==> src/rtl/alu_share_arb_pkg.sv <==
// Shared definitions for the two-requester ALU sharing arbiter.
//   state_e        : arbiter FSM states
//   REQ_CORE/AUX   : requester bit positions in the 2-bit request vectors
//   DEFAULT_*      : default operand and control-code widths
package alu_share_arb_pkg;

    typedef enum logic [1:0] {
        StIdle = 2'd0,
        StExec = 2'd1,
        StResp = 2'd2
    } state_e;

    localparam int unsigned REQ_CORE      = 0;
    localparam int unsigned REQ_AUX       = 1;
    localparam int unsigned DEFAULT_WIDTH = 32;
    localparam int unsigned DEFAULT_CTL_W = 4;

endpackage

==> src/rtl/alu_share_arb_operand_b_sel.sv <==
// Operand-B source select for one requester.
//   sel_i : 1 selects the immediate, 0 selects the register value
//   imm_i : immediate operand
//   reg_i : register-sourced operand
//   b_o   : selected operand B
module operand_b_sel #(
    parameter int unsigned WIDTH = 32
) (
    input  logic             sel_i,
    input  logic [WIDTH-1:0] imm_i,
    input  logic [WIDTH-1:0] reg_i,
    output logic [WIDTH-1:0] b_o
);

    assign b_o = sel_i ? imm_i : reg_i;

endmodule

==> src/rtl/alu_share_arb.sv <==
// Round-robin arbiter sharing one combinational ALU between a core datapath
// (bit 0) and an auxiliary unit (bit 1). One operation every three cycles:
// accept in IDLE, drive the ALU in EXEC, pulse the response in RESP.
//   clk, rst              : clock, asynchronous active-high reset
//   req_valid/req_ready   : per-requester handshake
//   req_a/req_reg/req_imm : packed per-requester operands (requester i at [i*WIDTH +: WIDTH])
//   req_alusrc            : per-requester operand-B select (1 = immediate)
//   req_ctl               : packed per-requester ALU control codes
//   alu_a/alu_b/alu_ctl   : operands to the shared ALU (zero while idle)
//   alu_result/alu_zero   : ALU outputs, combinational from alu_a/alu_b/alu_ctl
//   rsp_valid             : one-cycle pulse to the owning requester
//   rsp_result/rsp_zero   : captured ALU outputs, held until the next capture
//   busy                  : high whenever the FSM is not idle
module alu_share_arb
    import alu_share_arb_pkg::*;
#(
    parameter int unsigned WIDTH = DEFAULT_WIDTH,
    parameter int unsigned CTL_W = DEFAULT_CTL_W
) (
    input  logic               clk,
    input  logic               rst,
    input  logic [1:0]         req_valid,
    output logic [1:0]         req_ready,
    input  logic [2*WIDTH-1:0] req_a,
    input  logic [2*WIDTH-1:0] req_reg,
    input  logic [2*WIDTH-1:0] req_imm,
    input  logic [1:0]         req_alusrc,
    input  logic [2*CTL_W-1:0] req_ctl,
    output logic [WIDTH-1:0]   alu_a,
    output logic [WIDTH-1:0]   alu_b,
    output logic [CTL_W-1:0]   alu_ctl,
    input  logic [WIDTH-1:0]   alu_result,
    input  logic               alu_zero,
    output logic [1:0]         rsp_valid,
    output logic [WIDTH-1:0]   rsp_result,
    output logic               rsp_zero,
    output logic               busy
);

    state_e               state_q;
    logic                 last_q;   // requester granted most recently
    logic                 owner_q;  // requester owning the in-flight operation
    logic [WIDTH-1:0]     a_q;
    logic [WIDTH-1:0]     b_q;
    logic [CTL_W-1:0]     ctl_q;
    logic [1:0]           rsp_valid_q;
    logic [WIDTH-1:0]     rsp_result_q;
    logic                 rsp_zero_q;

    logic [1:0][WIDTH-1:0] b_sel;
    logic                  grant_idx;
    logic                  handshake;
    logic [WIDTH-1:0]      win_a;
    logic [WIDTH-1:0]      win_b;
    logic [CTL_W-1:0]      win_ctl;

    for (genvar i = 0; i < 2; i++) begin : g_b_sel
        operand_b_sel #(
            .WIDTH(WIDTH)
        ) u_operand_b_sel (
            .sel_i(req_alusrc[i]),
            .imm_i(req_imm[i*WIDTH +: WIDTH]),
            .reg_i(req_reg[i*WIDTH +: WIDTH]),
            .b_o  (b_sel[i])
        );
    end

    always_comb begin
        // Contention goes to whoever was not granted last; otherwise the lone
        // valid requester wins (bit 1 alone selects the auxiliary unit).
        if (req_valid == 2'b11) begin
            grant_idx = ~last_q;
        end else begin
            grant_idx = req_valid[REQ_AUX];
        end
        req_ready = '0;
        if ((state_q == StIdle) && !rst && (req_valid != 2'b00)) begin
            req_ready[grant_idx] = 1'b1;
        end
        handshake = |(req_valid & req_ready);
        win_a     = grant_idx ? req_a[2*WIDTH-1:WIDTH]   : req_a[WIDTH-1:0];
        win_b     = grant_idx ? b_sel[REQ_AUX]           : b_sel[REQ_CORE];
        win_ctl   = grant_idx ? req_ctl[2*CTL_W-1:CTL_W] : req_ctl[CTL_W-1:0];
    end

    always_ff @(posedge clk or posedge rst) begin
        if (rst) begin
            state_q      <= StIdle;
            last_q       <= 1'b1;  // core wins the first contention
            owner_q      <= 1'b0;
            a_q          <= '0;
            b_q          <= '0;
            ctl_q        <= '0;
            rsp_valid_q  <= '0;
            rsp_result_q <= '0;
            rsp_zero_q   <= 1'b0;
        end else begin
            unique case (state_q)
                StIdle: begin
                    if (handshake) begin
                        a_q     <= win_a;
                        b_q     <= win_b;
                        ctl_q   <= win_ctl;
                        owner_q <= grant_idx;
                        last_q  <= grant_idx;
                        state_q <= StExec;
                    end
                end
                StExec: begin
                    rsp_result_q <= alu_result;
                    rsp_zero_q   <= alu_zero;
                    rsp_valid_q  <= owner_q ? 2'b10 : 2'b01;
                    state_q      <= StResp;
                end
                StResp: begin
                    rsp_valid_q <= '0;
                    state_q     <= StIdle;
                end
                default: begin
                    rsp_valid_q <= '0;
                    state_q     <= StIdle;
                end
            endcase
        end
    end

    assign busy       = (state_q != StIdle);
    assign alu_a      = busy ? a_q : '0;
    assign alu_b      = busy ? b_q : '0;
    assign alu_ctl    = busy ? ctl_q : '0;
    assign rsp_valid  = rsp_valid_q;
    assign rsp_result = rsp_result_q;
    assign rsp_zero   = rsp_zero_q;

endmodule

==> config.mk <==
export PLATFORM = ihp-sg13g2
export DESIGN_NAME = alu_share_arb
export DESIGN_NICKNAME = d
export VERILOG_FILES = /design/src/rtl/alu_share_arb_pkg.sv /design/src/rtl/alu_share_arb_operand_b_sel.sv /design/src/rtl/alu_share_arb.sv
export SDC_FILE = /design/constraint.sdc
export NUM_CORES = 1
export LEC_CHECK = 0
export BUFFER_PORTS_ARGS = -buffer_cell sg13g2_buf_2
export CORE_MARGIN = 17
export CORE_UTILIZATION = 48
export CTS_BUF_LIST = sg13g2_buf_16
export CTS_CLUSTER_SIZE = 7
export DETAILED_ROUTE_END_ITERATION = 12
export PLACE_DENSITY_LB_ADDON = 0.15
export REMOVE_ABC_BUFFERS = 1
export SYNTH_ARGS = -nofsm -noshare
export SYNTH_HDL_FRONTEND = slang
export SYNTH_SLANG_ARGS = --single-unit
==> constraint.sdc <==
create_clock -name clk -period 3.1 [get_ports clk]
set_clock_uncertainty 0.05 [all_clocks]
set_input_delay 0.465 -clock clk [delete_from_list [all_inputs] [get_ports clk]]
set_output_delay 0.465 -clock clk [all_outputs]
set_load 0.02 [all_outputs]
==> flow_summary.ini, run 1 <==
[sta]
max_freq_mhz = 511
maxSlewViolCount = 0
worstMarginPinSlew_ns = 0.332
timing.final.setup_violations = 0
period_needed_ns = 1.96
timing.final.crit_share = 0.631
final.setup.tns_ns = 0
final_hold_viol_count = 0
fanout_violations = 1
max_slew_margin = 0.868
hold_ws_ns = 0.263
grt_setup_unrepaired = no

[worst_setup_path]
cpMostUsedCell = buf_1
critical_path_class = flop to output pin
worst-path-buf-inv = 4
reg2reg_setup_slack_ns = 1.61
timing.critical_path.from_type = flop
worstRegToRegCells = 6
critical_path_required_ns = 2.58
path_cells = or2_1 > buf_1 > buf_1 > buf_1 > and2_1 > buf_2
critical-path-top-delay-family = buffers and inverters
critPathMaxFanout = 8
timing.rr.start = last_q
critical_path.endpoint_type = output pin
cpMaxStageDelayCell = dfrbpq_1
cp.arrival_ns = 1.44
cp_slowest_stage_delay_ns = 0.23
reg2reg_to = a_q[25]

[cells_and_area]
post-route-cell-area_um2 = 14600
mostFrequentLayoutCell = buf_2
fill_cell_total_of_the_finished_layout = 1065
insertedDiodeCount = 0
layout-area-overhead-vs-synth_pct = 35.4
highest_count_cells_in_the_layout_ignoring_fill_and_taps = 345 x buf_2, 137 x mux2_1, 107 x dfrbpq_1, 77 x buf_1, 69 x and2_1
nNetsFinal = 1169
post_route_cells_drive_above_1_share = 0.391

[synthesis]
post_synth_num_cell_types = 21
synth_area_um2 = 10800
ys_ff_latch = 107
netlist_instances = 539
synth_warnings = 1
synth.avg_cell_area_um2 = 20.0
ys_seq_area_frac = 0.485

[placement]
dpl-instance-area_um2 = 13800
detailedPlacementHpwl_um = 23700
buffer_ports.inserted = 344
place.gp.congestion = 0.620

[status]
failed_checks = fanout limit
result_of_the_run = complete, but fails checks

[cts]
clk-insertion-delay-late_ns = 0.21
post-cts-setup-buffers = 0
clk_root_buffer_cell = buf_16
clock_tree_from_tritoncts = built
ctsResizeCount = 0
h-tree-depth = 4
cts_buffer_depth = 2
clock-sinks = 107
numCtsBuffers = 17
cts.hold.buffers_added = 0
cts.reportedPaths.clkPinSlew_ns = 0.03

[grt]
largest_net_degree_at_the_start_of_global_routing = 17
global_route.overflow_total = 0
antenna_found_initial = 0
first_global_vias = 5760
grt_usage = 0.107
grt_pass1_wl_um = 41000

[floorplanning]
core-area_um2 = 22000
die_width_um = 184
die_height_um = 184
core.rowCount = 39
pin_count = 345
total_die_area_um2 = 33900
start_util = 0.491
nWellTaps = 0

[detailed_routing]
drt_pre_antenna_iters = 4
via_per_inst = 5.55
routed_wire_length_per_instance_um = 30.0
antenna_violating_nets_post_route = 0
wl_um = 28000
vias = 5179
drt-initial-drc-count = 159
residual_drc = 0

[worst_hold_path]
timing.hold.worst.start = a_q[28]
tightest_hold_check_type = flop to flop
min_path_cells = 1
whs_endpoint = a_q[28]

[power_and_ir_drop]
vdd_ir_drop_max_uv = 4100
leakagePower_nw = 581
p_per_area_nw_per_um2 = 336

[job]
drv_cap = 0
cells by family (layout without fill, tap and decap cells):
family / Yosys count / count (layout) / synth area share
AO/OA/AOI/OAI: 101 / 101 / 0.102
buffers and inverters: 52 / 446 / 0.0633
flip-flops: 107 / 107 / 0.485
multiplexers: 137 / 137 / 0.230
AND/OR/NAND/NOR: 142 / 142 / 0.120
worst max path at each step:
stage	end	start	depth (start not counted)
2_1_floorplan	req_ready[0]	req_valid[0]	3
3_3_place_gp	a_q[12]	req_valid[1]	7
3_5_place_dp	a_q[0]	req_valid[1]	7
4_1_cts	alu_b[15]	state_q[0]	6
5_1_grt	alu_ctl[2]	state_q[0]	6
6_report	alu_b[15]	state_q[0]	6
registers in the layout, summed over array words and instances (netlist names):
| signal | cells |
|---|---|
| a_q | 32 |
| b_q | 32 |
| ctl_q | 4 |
| last_q | 1 |
| owner_q | 1 |
| rsp_result | 32 |
| rsp_valid | 2 |
| rsp_zero | 1 |
| state_q | 2 |
synthesized netlist by cell type:
cell type    n  area (um2)
o21ai_1     34         308
buf_16       4         181
buf_8        5         118
buf_4        6        87.1
dfrbpq_1   107        5240
mux2_1     137        2490
buf_1       20         145
nand2_1      1        7.26
inv_4        1        10.9
a221oi_1    32         464
nor2_1       2        14.5
nand2b_1    34         308
or2_1        1        9.07
a21oi_1     33         299
buf_2       15         136
nor3_2       1        16.3
inv_1        1        5.44
and2_1      69         626
nor2b_2      1        12.7
a21o_1       2        25.4
nor2b_1     33         299
cell type report:
type                            count  area, um2  area share
Inverter                            2       16.3     0.00112
Timing Repair Buffer              422       3690       0.252
Clock buffer                       17        771      0.0527
Clock inverter                      5       27.2     0.00186
Sequential cell                   107       5240       0.358
Multi-Input combinational cell    380       4880       0.334
metal layers:
layer   global-route usage  wire length [um]
Metal2               0.247             14300
Metal4                   0               303
Metal3               0.185             13400
Metal5                   0                 0
power by group:
part	switching [mW]	total [mW]	internal, mW
Clock	0.399	1.20	0.796
Combinational	0.562	1.17	0.613
Sequential	0.137	2.54	2.41
Total	1.10	4.91	3.82
per-stage QoR:
stage,std cells,utilization,power (mW),setup slack (ns)
2_1_floorplan,489,-,3.23,0.452
3_3_place_gp,911,0.628,3.71,1.24
3_5_place_dp,911,0.628,3.74,1.17
4_1_cts,933,0.664,4.95,1.11
5_1_grt,933,0.664,5.10,0.998
6_report,933,0.664,4.91,1.14
No activity file was read; power rests on OpenSTA's default activity.
==> run 2, diff against run 1 <==
Settings changed: CORE_UTILIZATION 48 to 43.
Clock period 3.1 ns to 1.6 ns, I/O delays scaled along.
==> run 2 against run 1 <==
  * The flow still finishes with violations (fanout limit)
  * Final cell count up 1.9%
  * Sequential power up 94%
  * Largest power group unchanged
  * Global-route usage down 0.47 points
==> flow_summary.ini, run 2 (synthesis results as in run 1) <==
[status]
result_of_the_run = complete, but fails checks
failed_checks = fanout limit

[detailed_routing]
drt-initial-drc-count = 228
wl_um = 29200
residual_drc = 0
vias = 5226
antenna_violating_nets_post_route = 0
routed_wire_length_per_instance_um = 30.7
drt_pre_antenna_iters = 4
via_per_inst = 5.50

[worst_setup_path]
cp.arrival_ns = 1.17
timing.critical_path.from_type = flop
critical_path_required_ns = 1.31
critical_path_class = flop to output pin
critical_path.endpoint_type = output pin
critPathMaxFanout = 8

[cells_and_area]
post_route_cells_drive_above_1_share = 0.405
layout_cells_excl_fill = 951
fill_cell_total_of_the_finished_layout = 1288
mostFrequentLayoutCell = buf_2
nNetsFinal = 1187
layout-area-overhead-vs-synth_pct = 37.4
insertedDiodeCount = 0
post-route-cell-area_um2 = 14800
highest_count_cells_in_the_layout_ignoring_fill_and_taps = 358 x buf_2, 137 x mux2_1, 107 x dfrbpq_1, 76 x buf_1, 69 x and2_1

[cts]
cts_buffer_depth = 2
clock_tree_from_tritoncts = built
h-tree-depth = 4
clk_root_buffer_cell = buf_16
numCtsBuffers = 17
clock-sinks = 107
cts.hold.buffers_added = 0
cts.reportedPaths.clkPinSlew_ns = 0.03
clk-insertion-delay-late_ns = 0.21

[sta]
period_needed_ns = 1.46
grt_setup_unrepaired = no
maxSlewViolCount = 0
max_freq_mhz = 683
fanout_violations = 1
max_slew_margin = 0.884
timing.final.setup_violations = 0
timing.final.crit_share = 0.915
final_hold_viol_count = 0
worstMarginPinSlew_ns = 0.290
final.setup.tns_ns = 0

[grt]
global_route.overflow_total = 0
grt_usage = 0.102
first_global_vias = 5815
antenna_found_initial = 0
largest_net_degree_at_the_start_of_global_routing = 17
grt_pass1_wl_um = 42300

[placement]
dpl-instance-area_um2 = 14000
detailedPlacementHpwl_um = 25300
place.gp.congestion = 0.650
place.detailed.instances = 929
buffer_ports.inserted = 344

[floorplanning]
nWellTaps = 0
total_die_area_um2 = 37100
die_height_um = 193
die_width_um = 193
pin_count = 345
core.rowCount = 41
core-area_um2 = 24500
start_util = 0.441

[power_and_ir_drop]
vdd_ir_drop_max_uv = 10100
p_per_area_nw_per_um2 = 642
power_mw = 9.53
leakagePower_nw = 717

[worst_hold_path]
tightest_hold_check_type = primary input to flop

[job]
drv_cap = 0
[run 2: changes by cell type in the layout (fill, tap and decap cells not counted), sizes merged]
cell	previous run	this run
buf	439	457
[run 2: power by group]
part / total [mW] / internal (mW) / switching, mW
Clock: 2.29 / 1.54 / 0.746
Sequential: 4.93 / 4.66 / 0.265
Combinational: 2.31 / 1.22 / 1.09
Total: 9.53 / 7.42 / 2.11
[run 2: per-layer routing]
metal   routed length (um)  track usage  vias to the layer above
Metal3               13900        0.175                       70
Metal1                   -            -                     2821
Metal2               14800        0.238                     2333
Metal5                  21            0                        -
Metal4                 551      0.00120                        2
[run 2: worst paths after layout]
path | start | cells past startpoint | slack, ns | to
hold / removal | alu_result[18] | 2 | 0.17 | rsp_result[18]
setup / recovery | state_q[0] | 5 | 0.14 | alu_b[4]
setup reg to reg | last_q | 7 | 0.30 | b_q[18]
hold reg to reg | state_q[1] | 1 | 0.25 | rsp_valid[1]
min in group asynchronous | rst | 2 | 0.36 | rsp_result[17]
max in group asynchronous | rst | 4 | 0.69 | a_q[18]
[run 2: layout make-up]
class,count,area (um2),area share
Clock buffer,17,771,0.0520
Clock inverter,5,27.2,0.00183
Inverter,2,16.3,0.00110
Multi-Input combinational cell,380,4880,0.329
Sequential cell,107,5240,0.353
Timing Repair Buffer,440,3900,0.263
[run 2: timing repair]
action                     4_1_cts  5_1_grt
setup buffers                    0        0
setup endpoints to repair        0       32
resized for setup                0        1
[run 2: worst max-delay path, stage by stage (launching register included)]
cell and delay (ns):
dfrbpq_1 0.23, or2_2 0.19, buf_2 0.15, buf_1 0.16, and2_1 0.12, buf_2 0.11
[run 2: stage by stage]
stage / hold WS [ns] / setup slack [ns] / util
3_5_place_dp: 0.248 / 0.192 / 0.574
3_3_place_gp: 0.241 / 0.231 / 0.574
2_1_floorplan: 0.224 / -0.736 / -
6_report: 0.166 / 0.136 / 0.606
4_1_cts: 0.145 / 0.0110 / 0.606
5_1_grt: 0.137 / 0.0183 / 0.606
==> run 3, diff against run 2 <==
Settings changed: CORE_UTILIZATION 43 to 36, SLEW_MARGIN from default to 30.
==> run 3 against run 2 <==
  * Global-route usage decreased by 1.0 points
  * The flow still finishes with violations (fanout limit)
  * Highest routed layer unchanged
  * Core utilization fell by 10 points
  * Register-to-register slack worse by 0.02 ns
  * First-iteration DRC count down 1.3%
==> flow_summary.ini, run 3 (synthesis results as in run 1) <==
[status]
result_of_the_run = complete, but fails checks
failed_checks = fanout limit

[grt]
grt_pass1_wl_um = 44100
use_metal2 = 0.209
grt_usage = 0.0916
largest_net_degree_at_the_start_of_global_routing = 17
first_global_vias = 6020
busiest_layer = Metal2
globalRoutemetal4Util = 0.00113
antenna_found_initial = 0
groute.layer.metal3.usage = 0.161
global_route.overflow_total = 0

[worst_hold_path]
whs_endpoint = rsp_zero
min_path_cells = 2
tightest_hold_check_type = primary input to flop
timing.hold.worst.start = alu_zero

[placement]
buffer_ports.inserted = 344
place.detailed.instances = 930
place.gp.congestion = 0.619
detailedPlacementHpwl_um = 25600
dp_slack_ns = 0.148

[cts]
post-cts-setup-buffers = 0
h-tree-depth = 4
numCtsBuffers = 17
clock-sinks = 107
cts_buffer_depth = 2
clk-insertion-delay-late_ns = 0.22
clock_tree_from_tritoncts = built
cts.reportedPaths.clkPinSlew_ns = 0.03
ctsResizeCount = 0
clk_root_buffer_cell = buf_16
cts.hold.buffers_added = 0

[cells_and_area]
insertedDiodeCount = 0
layout_cells_excl_fill = 952
mostFrequentLayoutCell = buf_2
post_route_cells_drive_above_1_share = 0.409
layout.core_utilization = 0.506
nNetsFinal = 1188
layout-area-overhead-vs-synth_pct = 37.6
highest_count_cells_in_the_layout_ignoring_fill_and_taps = 363 x buf_2, 137 x mux2_1, 107 x dfrbpq_1, 72 x buf_1, 69 x and2_1

[worst_setup_path]
reg2reg_to = a_q[25]
critical_path.endpoint_type = output pin
path_cells = or2_1 > buf_8 > buf_1 > buf_1 > and2_1 > buf_2
reg2reg_setup_slack_ns = 0.28
cp.arrival_ns = 1.17
worstRegToRegCells = 6
critical_path_class = flop to output pin
cp_slowest_stage_delay_ns = 0.22
critPathMaxFanout = 8
timing.rr.start = last_q
critical_path_required_ns = 1.31
cpMostUsedCell = buf_1
cpMaxStageDelayCell = dfrbpq_1
timing.critical_path.from_type = flop

[sta]
timing.final.setup_violations = 0
setup_ws_ns = 0.136
max_freq_mhz = 683
fanout_violations = 1
maxSlewViolCount = 0
grt_setup_unrepaired = no
timing.final.crit_share = 0.915
period_needed_ns = 1.46
worstMarginPinSlew_ns = 0.233
final_hold_viol_count = 0
max_slew_margin = 0.907

[detailed_routing]
drt-initial-drc-count = 225
via_per_inst = 5.54
drt_pre_antenna_iters = 4
wl_um = 30200
routed_wire_length_per_instance_um = 31.8
residual_drc = 0
antenna_violating_nets_post_route = 0
vias = 5270

[floorplanning]
total_die_area_um2 = 42900
start_util = 0.368
die_height_um = 207
core-area_um2 = 29400
nWellTaps = 0
core.rowCount = 45
die_width_um = 207
pin_count = 345

[power_and_ir_drop]
leakagePower_nw = 1020
p_per_area_nw_per_um2 = 643
vdd_ir_drop_max_uv = 7690

[job]
drv_cap = 0
## run 3: changes by cell type in the layout (fill, tap and decap cells not counted)
cell,delta
buf_1,-4
or2_2,-1
buf_2,+5
buf_4,-1
or2_1,+1
buf_8,+1
## run 3: layout make-up
cell class	instances	area (um2)
Clock buffer	17	771
Clock inverter	5	27.2
Fill cell	1706	14500
Inverter	2	16.3
Multi-Input combinational cell	380	4880
Sequential cell	107	5240
Timing Repair Buffer	441	3930
## run 3: how the worst max path moves through the flow
stage                            start       end  slack (ns)  cells after the start
final                       state_q[0]  alu_a[9]        0.14                      6
after global routing        state_q[0]  alu_a[9]       0.005                      6
after CTS                   state_q[0]  alu_a[9]        0.08                      6
after detailed placement  req_valid[0]   a_q[29]        0.15                      7
after global placement    req_valid[0]   a_q[30]        0.19                      7
after floorplan                    rst    a_q[0]       -0.74                      1
## run 3: critical path, delay by kind of cell (launching register included)
family | cells | cell delay (ns)
simple gates | 2 | 0.29
flops | 1 | 0.22
buf+inv | 4 | 0.45
## run 3: metal layers
| layer | wire length [um] | vias up |
|---|---|---|
| Metal3 | 14800 | 54 |
| Metal1 | - | 2814 |
| Metal5 | 7 | - |
| Metal4 | 425 | 2 |
| Metal2 | 15000 | 2400 |
## run 3: power breakdown
part	switching, mW	internal (mW)
Combinational	1.10	1.23
Clock	0.760	1.54
Sequential	0.263	4.66
## run 3: through the flow
step,total power [mW],setup TNS [ns],hold WS [ns],cell area (um2)
finish,9.56,0,0.164,14900
global placement,7.27,0,0.241,14100
CTS,9.64,0,0.141,14900
global route,9.94,0,0.143,14900
detailed placement,7.30,0,0.246,14100
floorplan,6.25,-118.72,0.224,10100
